[config.mk]
export PLATFORM = ihp-sg13g2
export DESIGN_NAME = lfo_length_counter
export DESIGN_NICKNAME = d
export VERILOG_FILES = /design/src/rtl/lfo_length_counter.sv
export SDC_FILE = /design/constraint.sdc
export NUM_CORES = 1
export LEC_CHECK = 0
export ABC_CLOCK_PERIOD_IN_PS = 940
export BUFFER_PORTS_ARGS = -buffer_cell sg13g2_buf_2
export CORE_AREA = 17 17 80 83
export CTS_BUF_LIST = sg13g2_buf_16
export DETAILED_ROUTE_END_ITERATION = 12
export DIE_AREA = 0 0 97 100
export PLACE_DENSITY = 0.68
export SYNTH_ARGS = -nofsm -noshare
export SYNTH_HDL_FRONTEND = slang
export SYNTH_SLANG_ARGS = --single-unit
[constraint.sdc]
create_clock -name ACLK1 -period 0.94 [get_ports ACLK1]
set_input_delay 0.047 -clock ACLK1 [delete_from_list [all_inputs] [get_ports ACLK1]]
set_output_delay 0.047 -clock ACLK1 [all_outputs]
set_load 0.05 [all_outputs]
[src/rtl/lfo_length_counter.sv]
// Per-channel length counter. It loads from a fixed table on W_LEN and counts down once per
// half-frame LFO2 rising edge. The channel-enable bit, taken from a $4015 write, forces the count to zero.
module lfo_length_counter (
    input  logic       ACLK1,
    input  logic       n_RES,
    input  logic       LFO2,
    input  logic [7:0] DB,
    input  logic       W_LEN,
    input  logic       W4015,
    input  logic [2:0] EN_SEL,
    input  logic       HALT,
    output logic       LC_NZ,
    output logic [7:0] COUNT
);

    logic       r_en;
    logic [7:0] r_cnt;
    logic       r_lfo2_d;

    logic       w_tick;
    logic       w_dec_ok;
    logic       w_en_bit;
    logic [7:0] w_load_val;
    logic [7:0] w_cnt_next;

    function automatic logic [7:0] len_lookup(input logic [4:0] idx);
        logic [7:0] val;
        case (idx)
            5'd0:  val = 8'd10;
            5'd1:  val = 8'd254;
            5'd2:  val = 8'd20;
            5'd3:  val = 8'd2;
            5'd4:  val = 8'd40;
            5'd5:  val = 8'd4;
            5'd6:  val = 8'd80;
            5'd7:  val = 8'd6;
            5'd8:  val = 8'd160;
            5'd9:  val = 8'd8;
            5'd10: val = 8'd60;
            5'd11: val = 8'd10;
            5'd12: val = 8'd14;
            5'd13: val = 8'd12;
            5'd14: val = 8'd26;
            5'd15: val = 8'd14;
            5'd16: val = 8'd12;
            5'd17: val = 8'd16;
            5'd18: val = 8'd24;
            5'd19: val = 8'd18;
            5'd20: val = 8'd48;
            5'd21: val = 8'd20;
            5'd22: val = 8'd96;
            5'd23: val = 8'd22;
            5'd24: val = 8'd192;
            5'd25: val = 8'd24;
            5'd26: val = 8'd72;
            5'd27: val = 8'd26;
            5'd28: val = 8'd16;
            5'd29: val = 8'd28;
            5'd30: val = 8'd32;
            default: val = 8'd30;
        endcase
        return val;
    endfunction

    assign w_tick     = LFO2 & ~r_lfo2_d;
    assign w_dec_ok   = w_tick & (r_cnt != 8'd0) & ~HALT;
    assign w_load_val = len_lookup(DB[7:3]);
    assign w_en_bit   = (EN_SEL <= 3'd4) ? DB[EN_SEL] : 1'b0;

    // A decrement shares its result whether or not a load collides with it, so it simply
    // outranks the load. A disabled channel outranks both.
    always_comb begin
        w_cnt_next = r_cnt;
        if (!r_en) begin
            w_cnt_next = 8'd0;
        end else if (w_dec_ok) begin
            w_cnt_next = r_cnt - 8'd1;
        end else if (W_LEN) begin
            w_cnt_next = w_load_val;
        end
    end

    always_ff @(posedge ACLK1) begin
        if (!n_RES) begin
            r_en     <= 1'b0;
            r_cnt    <= 8'd0;
            r_lfo2_d <= 1'b0;
        end else begin
            r_cnt    <= w_cnt_next;
            r_lfo2_d <= LFO2;
            if (W4015) begin
                r_en <= w_en_bit;
            end
        end
    end

    assign COUNT = r_cnt;
    assign LC_NZ = (r_cnt != 8'd0);

endmodule

### Yosys cells after proc, flatten, opt, wreduce, memory -nomap -nowiden

Memories as Yosys holds them, arrays and structs flattened.
Cells that the tools add are included.

* register bits: 10
* bits in read-only memories: 224
* input bits: 17
* output and inout port bits: 9
* logic and storage cells: 20
* memories kept: 1

Memory list
* (name not given): depth 32, width 7, rd ports 1, clocked after memory_dff 0, wr ports 0, RTL line 28 `case (idx)`

* $add $sub $neg: 1
* magnitude comparators: 2
* multiplexer cells: 5
* bitwise logic cells: 5
* reduce and logical (&&, ||, !) cells: 3

Operator list (count)
* 8-bit 2-to-1 mux: 2
* 8-bit nonzero test: 1
* 8-bit by 1-bit subtractor with 8-bit output, second input constant: 1
* 3-bit by 4-bit less-than comparator with 1-bit output, second input constant: 1
* 1-bit bitwise AND: 3
* 1-bit binary-select mux with 3-bit select: 1
* 3-bit <= comparator, second input constant: 1
* 1-bit 2-to-1 mux: 2
* 1-bit NOT: 2
* 2-bit AND reduction: 1
* 2-bit nonzero test: 1

### Longest topological paths before layout

Gate-level depths: netlist (run 1).

* depth after elaboration: 5
* mapped depth: 6
* depth with buffers taken out: 5

### Worst setup path before layout (run 1)

No wires, ideal clock.

* path type: register to register
* from: reg r_cnt[7], in the netlist COUNT[7]
* to: reg r_cnt[1], in the netlist COUNT[1]
* setup time: 0.125 ns
* data arrival time: 1.243 ns
* data required time: 0.815 ns
* slack: -0.428 ns
* cell stages (with the launch flop): 6
* buffers on the path: 0
* period minus slack after synthesis: 1.368 ns
* cells stage by stage: dfrbpq_1 > nor3_1 > nand3_1 > and2_1 > a22oi_1 > a21oi_1

* longest elaborated chain between the ends: 4
* elaborated cells on any way between the ends: 5
* those cells by class: 1 x mux; 2 x bitwise; 2 x reduce/logical

Ends and longest elaborated chain
* from (decl): RTL line 17 `logic [7:0] r_cnt;`
* from (signal assigned): RTL line 89 `r_cnt <= w_cnt_next;`
* 8-bit nonzero test (*)
* via LC_NZ: RTL line 12 `output logic LC_NZ,`
* 1-bit bitwise AND (*) (2 in a row): RTL line 66 `assign w_dec_ok = w_tick & (r_cnt != 8'd0) & ~HALT;`
* 8-bit 2-to-1 mux / 2-bit nonzero test (equally long branches)

Mark *: on every way through the listed nets, which the timed path passes. The rest lies on a longest branch.
A chain may end at the register's enable or synchronous reset.

### Worst setup path after layout (run 1)

* from: reg r_cnt[1], in the netlist COUNT[1]
* to: reg r_cnt[1], in the netlist COUNT[1]

* longest elaborated chain between the ends: 4
* elaborated cells on any way between the ends: 6
* those cells by class: 1 x add/sub; 1 x mux; 2 x bitwise; 2 x reduce/logical

Ends and longest elaborated chain
* parallel branches: the longest is 4 deep, another holds 8-bit by 1-bit subtractor with 8-bit output

Several ways; the timed one is not identified.

==> metrics.md, run 1 <==
| Metric | Value |
|---|---|
| Outcome | finished, violations left |
| Failing checks | negative setup slack |
| Startpoint type of the worst setup path | register |
| Die W | 97 um |
| Initial antenna violation count | 0 |
| Setup slack after layout | -29.1 ps |
| Hold Violations, Final | 0 |
| Sink Count | 10 |
| Std-Cell Rows | 16 |
| Clock skew | between 0.15 and 0.2 ps |
| Final period utilization | 103% |
| Port-buffer cells | 25 |
| Main combinational cell family by area after synthesis | simple AND/OR/NAND/NOR gates |
| Setup violators final | 2 |
| Yosys reg bits | 10 |
| Die Y | 100 um |
| CTS buffer count | 3 |
| Layout Nets | 208 |
| Vias in the first global route | 1041 |
| Synthesized instance count | 126 |
| Initial Utilization | between 40% and 50% |
| I/O pins | 26 |
| Synth cell types | 28 |
| Pin count of the biggest net entering global routing | 9 |
| Via density | roughly 6 |
| Final min period | between 900 and 1000 ps |
| Core Area | 0.00377 mm2 |
| Placed cells | about 180 |
| Final Cell Area | ~0.0023 mm2 |
| Synth warnings | 1 |
| Filler cell count | 210 |
| CTS max path bufs | 2 |
| # diodes | 0 |
| Max VDD drop | 3.91 mV |
| Fmax | between 1 and 1.5 GHz |
| Pre-CTS setup slack | -11.9 ps |
| Slew @ Worst Pin | 213 ps |
| Vias | between 1000 and 1500 |
| Power Dens Cells | 632 mW/mm2 |
| Mapped Area | ~0.0016 mm2 |
| DP Area | 0.00204 mm2 |
| Rel. slew slack | 91.5% |
| Area of the multi-input gates | between 0.001 and 0.0015 mm2 |
| Kind of critical path | reg2reg |
| Clock slew at reported path FFs | 20 ps |
| End-of-flow core utilization | between 60% and 70% |
| Average cell area after synthesis | 12.8 um2 |
| Hold Buf Count CTS | 0 |
| Per-cell routed wire length | slightly above 20 um |
| Worst hold path type | in2reg |
| Max-fanout violation count | 0 |
| DRC | 0 |
| Full die area | about 0.0097 mm2 |
| DP Wirelength | 3130 um |
| Data required, critical path | approximately 940 ps |
| Clock root buffer master | buf_16 |
| Gpl congestion | 0.491 |
| Well-Tap Cells | 0 |
| Worst EP arrival | 970 ps |
| Complex-gate fraction of the synthesized area | a little under a quarter |
| Worst setup EP type | register |
| Non-filler cells, final | 190 |
| Commonest non-fill, non-tap cells in the layout | buf_1, buf_2, a21oi_1, o21ai_1, tiehi |
| WHS | about 70 ps |
| RSZ-0062 raised after global routing | yes |
| Ratio of cells with drive above 1 in the final layout | between 20% and 30% |
| P_leak | approximately 110 nW |
| Skew-Pair Late Insertion Delay | about 120 ps |
| First-pass GRT wire length | between 6000 and 7000 um |
| XOR/XNOR Fraction of Synth Area | 0% |
| Routed Antenna Nets | 0 |
| Part of the Yosys area used for sequential elements | a little under a third |
| Post-synthesis mux area share | around 4.6% |
| First-pass DRT Iterations | 4 |
| Area growth syn-to-layout | 40.2% |
| Htree depth | 1 |
| Total gr overflow | 0 |
| Commonest non-fill, non-tap cell in the layout | buf_1 |
| GRT Total Usage | a little under 6% |
| Fin. max-slew vios | 0 |
| Max_cap viols | 0 |
| Initial DRC Count | 95 |
| Register area | around 500 um2 |
| CTS tree | built |
| Crit Path Max Fanout | 3 |
| Final WL | around 3900 um |
| Simple-gate portion of the synthesized area | 36.8% |
cell usage after synthesis, drive strengths merged:
| master | count | area (um2) |
|---|---|---|
| nand2 | 6 | 43.5 |
| or4 | 1 | 16.3 |
| a21oi | 19 | 172 |
| nand2b | 5 | 56.2 |
| nor2 | 11 | 83.5 |
| nand3b | 5 | 63.5 |
| or2 | 2 | 18.1 |
| o21ai | 13 | 118 |
| tiehi | 1 | 7.26 |
| nand4 | 2 | 21.8 |
| and2 | 3 | 27.2 |
| mux2 | 2 | 36.3 |
| a21o | 1 | 12.7 |
| a22oi | 4 | 43.4 |
| inv | 6 | 32.7 |
| nor3 | 9 | 96.2 |
| nor4 | 1 | 10.9 |
| a221oi | 2 | 29.0 |
| dfrbpq | 10 | 490 |
| nor2b | 9 | 81.6 |
| buf | 5 | 41.7 |
| nand3 | 7 | 63.5 |
| or3 | 1 | 12.7 |
| mux4 | 1 | 38.1 |
power by group:
part	internal (mW)	switching [mW]
clock	0.467	0.141
combinational	0.0991	0.126
sequential	0.593	0.00598
total	1.16	0.273
logic make-up after synthesis:
logic type             count (synthesis)
AOI/OAI and AO/OA                     39
buffers and inverters                 11
DFF                                   10
other                                  1
muxes                                  3
and+or+nand+nor                       62
flip-flops by register name, indices dropped and copies added (netlist names):
signal / count
COUNT: 8
r_lfo2_d: 1
r_en: 1
stage by stage:
step                power [mW]  TNS [ps]
floorplan                0.737     -1200
finish                    1.43     -47.4
CTS                       1.43     -35.6
global route              1.49      -312
detailed placement       0.813     -11.9
global placement         0.807         0
final cells by class:
type                       instances  share of cell area, %
sequential                        10                   22.3
tie                               10                   3.20
multi-input combinational        104                   46.6
clock inverter                     1                  0.240
inverter                           6                   1.44
clock buffer                       3                   6.00
timing repair buffer              56                   20.3
routing by layer:
layer	routed length (um)	global-route usage (%)
Metal2	2270	16.9
Metal3	1510	7.86
Metal4	168	0.213
Metal5	0	0
final timing paths:
path	startpoint	end	slack, ps	cells after the start
worst min register to register	r_en	COUNT[6]	330	2
worst max register to register	COUNT[1]	COUNT[1]	-30	7
worst min-delay path	W4015	r_en	70	2
worst max-delay path	COUNT[1]	COUNT[1]	-30	7
worst max-delay path, stage by stage (launching register included):
cell,delay (ps)
dfrbpq_2,180
buf_1,70
nor3_2,90
nand3_1,140
buf_1,110
and2_1,90
a22oi_1,80
a21oi_1,80
timing repair:
item | 4_1_cts | 5_1_grt
setup buffers | 3 | 8
hold endpoints to repair | 0 | 0
setup endpoints to repair | 3 | 6
pin swaps | 5 | 9
gates resized for setup | 0 | 2
No activity file was read; power rests on OpenSTA's default activity.
==> run 2: changes to the inputs <==
--- a/config.mk
+++ b/config.mk
@@ -5,13 +5,13 @@
 export SDC_FILE = /design/constraint.sdc
 export NUM_CORES = 1
 export LEC_CHECK = 0
-export ABC_CLOCK_PERIOD_IN_PS = 940
+export ABC_CLOCK_PERIOD_IN_PS = 1200
 export BUFFER_PORTS_ARGS = -buffer_cell sg13g2_buf_2
 export CORE_AREA = 17 17 80 83
 export CTS_BUF_LIST = sg13g2_buf_16
 export DETAILED_ROUTE_END_ITERATION = 12
 export DIE_AREA = 0 0 97 100
-export PLACE_DENSITY = 0.68
+export PLACE_DENSITY = 0.65
 export SYNTH_ARGS = -nofsm -noshare
 export SYNTH_HDL_FRONTEND = slang
 export SYNTH_SLANG_ARGS = --single-unit
==> constraint.sdc (replaced) <==
create_clock -name ACLK1 -period 1.2 [get_ports ACLK1]
set_input_delay 0.06 -clock ACLK1 [delete_from_list [all_inputs] [get_ports ACLK1]]
set_output_delay 0.06 -clock ACLK1 [all_outputs]
set_load 0.05 [all_outputs]
==> run 2 against run 1 <==
Against the previous run: the run now ends clean; maximum frequency shrank 2.7%; sequential power shrank 21%; wire length shrank 12%; via count shrank 11%; register-to-register slack gained 230 ps; first-iteration DRC count shrank 54%; core utilization shrank 4.9 points; setup slack gained 230 ps; total power shrank 23%; cell area shrank 8.2%; combinational power shrank 32%; clock skew grew 0.95 ps; largest cell class unchanged; highest routed layer unchanged.
==> metrics.md, run 2 (same netlist as run 1, synthesis figures left out) <==
| Metric | Value |
|---|---|
| GRT Total Usage | 5.58% (-0.31 points) |
| Switching power share of the total | 18.9% (-0.18 points) |
| DP Wirelength | 2830 um (-9.5%) |
| Layout Nets | 184 (-12%) |
| P_leak | 114 nW (+6.9%) |
| Final period utilization | 83.0% (-20 points) |
| Worst EP arrival | 1000 ps (+30 ps) |
| End-of-flow core utilization | 55.1% (-4.9 points) |
| Commonest non-fill, non-tap cell in the layout | buf_2 |
| Worst path cell trace | or4_2 -> nor3_2 -> nor2_1 -> nor2_1 -> a21o_1 |
| Fmax | 1.00 GHz (-2.7%) |
| Tot Pwr | 1.10 mW (-23%) |
| Hold depth | 2 (unchanged) |
| Per-cell routed wire length | 20.9 um (+0.37%) |
| Crit path buffers/inverters | 0 (-2) |
| First-pass GRT wire length | 5900 um (-5.2%) |
| Die W | 97 um (unchanged) |
| Number of flip-flops in the largest register | 8 (unchanged) |
| Hold Path End | r_en |
| Worst setup EP type | register |
| Die Y | 100 um (unchanged) |
| Crit Reg-Reg Endpoint | COUNT[5] |
| Max-fanout violation count | 0 (unchanged) |
| Full die area | 0.00970 mm2 (unchanged) |
| Max_cap viols | 0 (unchanged) |
| Crit Path Max Fanout | 6 (+3) |
| I/O pins | 26 (unchanged) |
| CTS max path bufs | 2 (unchanged) |
| Setup violators final | 0 (-2) |
| Setup TNS | 0 ps (+47.4 ps) |
| Post-CTS repair timing setup buffer count | 0 (-3) |
| Most used cell, CP | nor2_1 |
| Std-Cell Rows | 16 (unchanged) |
| Setup slack after layout | 204 ps (+233 ps) |
| Non-filler cells, final | 166 (-13%) |
| Kind of critical path | reg2reg |
| Core Area | 0.00377 mm2 (unchanged) |
| Net switching power | 209 uW (-24%) |
| Hold Buf Count CTS | 0 (unchanged) |
| Vias in the first global route | 1008 (-3.2%) |
| Hold Violations, Final | 0 (unchanged) |
| Gpl congestion | 0.491 (about the same) |
| Htree depth | 1 (unchanged) |
| Rel. slew slack | 88.5% (-3.0 points) |
| Fin. max-slew vios | 0 (unchanged) |
| Critical-path top delay cell | or4_2 |
| Final min period | 996 ps (+26.7 ps) |
| Outcome | finished, final reports clean |
| R2R cell count | 5 (-2) |
| DP Area | 0.00194 mm2 (-5.0%) |
| Routed Antenna Nets | 0 (unchanged) |
| Port-buffer cells | 25 (unchanged) |
| Worst hold path type | in2reg |
| Flop pwr share | 42.6% (+0.8 points) |
| Via density | 5.92 (+1.4%) |
| Ratio of cells with drive above 1 in the final layout | 25.9% (+2.2 points) |
| Combinational Power Share | 13.9% (-1.8 points) |
| Initial Utilization | 42.8% (unchanged) |
| CP max stage delay | 280 ps (+100 ps) |
| # diodes | 0 (unchanged) |
| HP Start | W4015 |
| Total gr overflow | 0 (unchanged) |
| Data required, critical path | 1200 ps (+260 ps) |
| CTS buffer count | 3 (unchanged) |
| RR Startpoint | COUNT[0] |
| Area growth syn-to-layout | 28.7% |
| Skew-Pair Late Insertion Delay | 120 ps (about the same) |
| DRC | 0 (unchanged) |
| Worst path top cell family by delay | simple AND/OR/NAND/NOR gates |
| Max VDD drop | 4.06 mV (+3.7%) |
| Clock skew | 1.12 ps (+0.951 ps) |
| Clock root buffer master | buf_16 |
| Clock share of power | 43.5% (+1.1 points) |
| Initial DRC Count | 44 (-54%) |
| CTS tree | built |
| Pint | 896 uW (-23%) |
| CTS resizes | 0 (unchanged) |
| Filler cell count | 239 (+14%) |
| Sink Count | 10 (unchanged) |
| Placed cells | 162 (-8.0%) |
| Final Cell Area | 0.00208 mm2 (-8.2%) |
| Power Dens Cells | 531 mW/mm2 (-16%) |
| Pre-CTS setup slack | 211 ps (+223 ps) |
| Commonest non-fill, non-tap cells in the layout | buf_2, a21oi_1, o21ai_1, tiehi, nor2_1 |
| Startpoint type of the worst setup path | register |
| Final WL | 3460 um (-12%) |
| First-pass DRT Iterations | 4 (unchanged) |
| Pin count of the biggest net entering global routing | 9 (unchanged) |
| Vias | 982 (-11%) |
| Clock slew at reported path FFs | 20 ps (about the same) |
| Initial antenna violation count | 0 (unchanged) |
| Slew @ Worst Pin | 287 ps (+74.5 ps) |
| Worst reg2reg setup slack | 200 ps (+230 ps) |
| Well-Tap Cells | 0 (unchanged) |
| WHS | 80.9 ps (+10.5 ps) |
| RSZ-0062 raised after global routing | no |
==> run 2: area by class of cell <==
cell class | count | area [um2] | area share, %
clock inverter | 1 | 5.44 | 0.262
multi-input combinational | 104 | 1050 | 50.6
clock buffer | 3 | 136 | 6.54
inverter | 6 | 32.7 | 1.57
sequential | 10 | 504 | 24.2
timing repair buffer | 32 | 278 | 13.3
tie | 10 | 72.6 | 3.49
==> run 2: worst max path at each step <==
stage,start,to,slack [ps],cells past startpoint
after floorplan,COUNT[6],COUNT[1],-50,5
after global placement,COUNT[6],COUNT[2],240,5
after detailed placement,COUNT[0],COUNT[7],210,5
after CTS,COUNT[0],COUNT[7],210,5
after global routing,COUNT[0],COUNT[5],90,5
final,COUNT[0],COUNT[5],200,5
==> run 2: metal layers <==
layer | up-vias | routed length, um | global-route usage [%]
Metal4 | 0 | 35 | 0
Metal3 | 14 | 1470 | 7.94
Metal5 | - | 0 | 0
Metal1 | 531 | - | -
Metal2 | 437 | 1960 | 15.6
==> run 2: power groups by stage <==
stage | logic (mW) | clock network [mW] | registers, mW
after floorplan | 0.0972 | 0 | 0.480
after global placement | 0.151 | 0 | 0.474
after detailed placement | 0.153 | 0 | 0.474
after CTS | 0.153 | 0.488 | 0.471
after global routing | 0.174 | 0.507 | 0.472
final | 0.154 | 0.480 | 0.471
==> run 3: changes to the inputs <==
--- a/config.mk
+++ b/config.mk
@@ -5,7 +5,7 @@
 export SDC_FILE = /design/constraint.sdc
 export NUM_CORES = 1
 export LEC_CHECK = 0
-export ABC_CLOCK_PERIOD_IN_PS = 1200
+export ABC_CLOCK_PERIOD_IN_PS = 1000
 export BUFFER_PORTS_ARGS = -buffer_cell sg13g2_buf_2
 export CORE_AREA = 17 17 80 83
 export CTS_BUF_LIST = sg13g2_buf_16
==> constraint.sdc (replaced) <==
create_clock -name ACLK1 -period 1 [get_ports ACLK1]
set_input_delay 0.05 -clock ACLK1 [delete_from_list [all_inputs] [get_ports ACLK1]]
set_output_delay 0.05 -clock ACLK1 [all_outputs]
set_load 0.05 [all_outputs]
==> run 3 against run 2 <==
Against the previous run: clock power increased by 19%; critical path depth did not move; maximum frequency grew 1.7%; combinational power grew 31%; hold slack lost 12 ps; first-iteration DRC count is 2.3% lower; non-clock buffer count up 14; cell area rose by 5.7%; register-to-register slack worse by 180 ps; total power rose by 21%; global-route usage increased by 0.078 points.
==> metrics.md, run 3 (same netlist as run 1, synthesis figures left out) <==
| Metric | Value |
|---|---|
| Outcome | finished, final reports clean |
| Metal4 WL | 91 um (+160%) |
| RSZ-0062 raised after global routing | yes |
| Data required, critical path | 1000 ps (-200 ps) |
| P_leak | 106 nW (-6.7%) |
| Final min period | 979 ps (-16.7 ps) |
| Vias in the first global route | 1034 (+2.6%) |
| I/O pins | 26 (unchanged) |
| Rel. slew slack | 92.3% (+3.8 points) |
| CTS tree | built |
| First-pass GRT wire length | 6130 um (+3.8%) |
| Setup violators final | 0 (unchanged) |
| Initial antenna violation count | 0 (unchanged) |
| Crit Path Max Fanout | 4 (-2) |
| Worst reg2reg setup slack | 20 ps (-180 ps) |
| DP Wirelength | 3000 um (+5.9%) |
| Final period utilization | 97.9% (+15 points) |
| CTS max path bufs | 2 (unchanged) |
| Slew @ Worst Pin | 192 ps (-95.3 ps) |
| End-of-flow core utilization | 58.3% (+3.1 points) |
| Skew-Pair Late Insertion Delay | 120 ps (about the same) |
| Gpl congestion | 0.475 (-3.2%) |
| Per-cell routed wire length | 21.0 um (+0.56%) |
| Ratio of cells with drive above 1 in the final layout | 26.7% (+0.76 points) |
| Total gr overflow | 0 (unchanged) |
| DRC | 0 (unchanged) |
| Setup slack after layout | 20.8 ps (-183 ps) |
| Routed Antenna Nets | 0 (unchanged) |
| Startpoint type of the worst setup path | register |
| First-pass DRT Iterations | 4 (unchanged) |
| Power Dens Cells | 608 mW/mm2 (+14%) |
| CTS buffer count | 3 (unchanged) |
| Vias | 1063 (+8.2%) |
| Metal2 WL | 2190 um (+12%) |
| Commonest non-fill, non-tap cell in the layout | buf_2 |
| Worst hold path type | in2reg |
| GRT Total Usage | 5.66% (+0.078 points) |
| Initial DRC Count | 43 (-2.3%) |
| Well-Tap Cells | 0 (unchanged) |
| Filler cell count | 233 (-2.5%) |
| Via density | 5.91 (-0.17%) |
| # diodes | 0 (unchanged) |
| Commonest non-fill, non-tap cells in the layout | buf_2, a21oi_1, buf_1, o21ai_1 |
| Clock slew at reported path FFs | 20 ps (about the same) |
| Pre-CTS setup slack | 21.0 ps (-190 ps) |
| Fin. max-slew vios | 0 (unchanged) |
| Die W | 97 um (unchanged) |
| Area growth syn-to-layout | 36.0% |
| Clock skew | 1.27 ps (+0.150 ps) |
| Hold Violations, Final | 0 (unchanged) |
| Max_cap viols | 0 (unchanged) |
| Full die area | 0.00970 mm2 (unchanged) |
| Die Y | 100 um (unchanged) |
| Fmax | 1.02 GHz (+1.7%) |
| Initial Utilization | 42.8% (unchanged) |
| Max-fanout violation count | 0 (unchanged) |
| Kind of critical path | reg2reg |
| Layout Nets | 198 (+7.6%) |
| Sink Count | 10 (unchanged) |
| Max VDD drop | 3.33 mV (-18%) |
| Number of flip-flops in the largest register | 8 (unchanged) |
| Worst EP arrival | 980 ps (-20 ps) |
| Final WL | 3780 um (+9.0%) |
| Worst setup EP type | register |
| Pin count of the biggest net entering global routing | 9 (unchanged) |
| Clock root buffer master | buf_16 |
| Port-buffer cells | 25 (unchanged) |
| Std-Cell Rows | 16 (unchanged) |
| Metal3 WL | 1490 um (+1.2%) |
| Core Area | 0.00377 mm2 (unchanged) |
| Htree depth | 1 (unchanged) |
-- run 3: worst max-delay path: stages (launching register included) --
cell	delay, ps
dfrbpq_2	190
or4_2	280
nor3_2	160
nor2_1	60
nor2_1	60
a21o_1	110
-- run 3: per-stage QoR --
step | cell area (um2) | hold WS [ps] | TNS (ps) | instances | power (mW)
3_5_place_dp | 1980 | 195 | 0 | 167 | 0.759
4_1_cts | 2120 | 65.5 | 0 | 171 | 1.34
2_1_floorplan | 1700 | 121 | -899 | 135 | 0.692
5_1_grt | 2200 | 75.3 | -60.3 | 180 | 1.39
6_report | 2200 | 68.8 | 0 | 180 | 1.34
3_3_place_gp | 1980 | 191 | 0 | 167 | 0.755
-- run 3: path summary, 6_finish.rpt --
check | start | endpoint | cells past startpoint
setup / recovery | COUNT[3] | COUNT[5] | 5
hold / removal | W4015 | r_en | 2
setup reg to reg | COUNT[3] | COUNT[5] | 5
hold reg to reg | COUNT[7] | COUNT[7] | 2
-- run 3: where the power goes --
| part | switching, mW | total, mW | internal [mW] |
|---|---|---|---|
| Combinational | 0.114 | 0.201 | 0.0873 |
| Sequential | 0.00740 | 0.565 | 0.557 |
| Clock | 0.131 | 0.570 | 0.439 |
| Total | 0.253 | 1.34 | 1.08 |
-- run 3: final cells by class --
class / count / area, um2 / area share (%)
inverter: 6 / 32.7 / 1.49
timing repair buffer: 46 / 385 / 17.5
clock buffer: 3 / 136 / 6.19
multi-input combinational: 104 / 1060 / 48.3
clock inverter: 1 / 5.44 / 0.248
tie: 10 / 72.6 / 3.30
sequential: 10 / 504 / 22.9
-- run 3: routing by layer --
layer	track usage, %	part of all wire (%)	vias up
Metal5	0	0.053	-
Metal4	0	2.4	2
Metal3	7.86	39	29
Metal2	16.0	58	474
Metal1	-	-	558
-- run 3: repair_timing --
action	CTS	global route
gates resized for setup	0	2
hold buffers	0	0
setup buffers	0	9
setup endpoints to repair	0	5
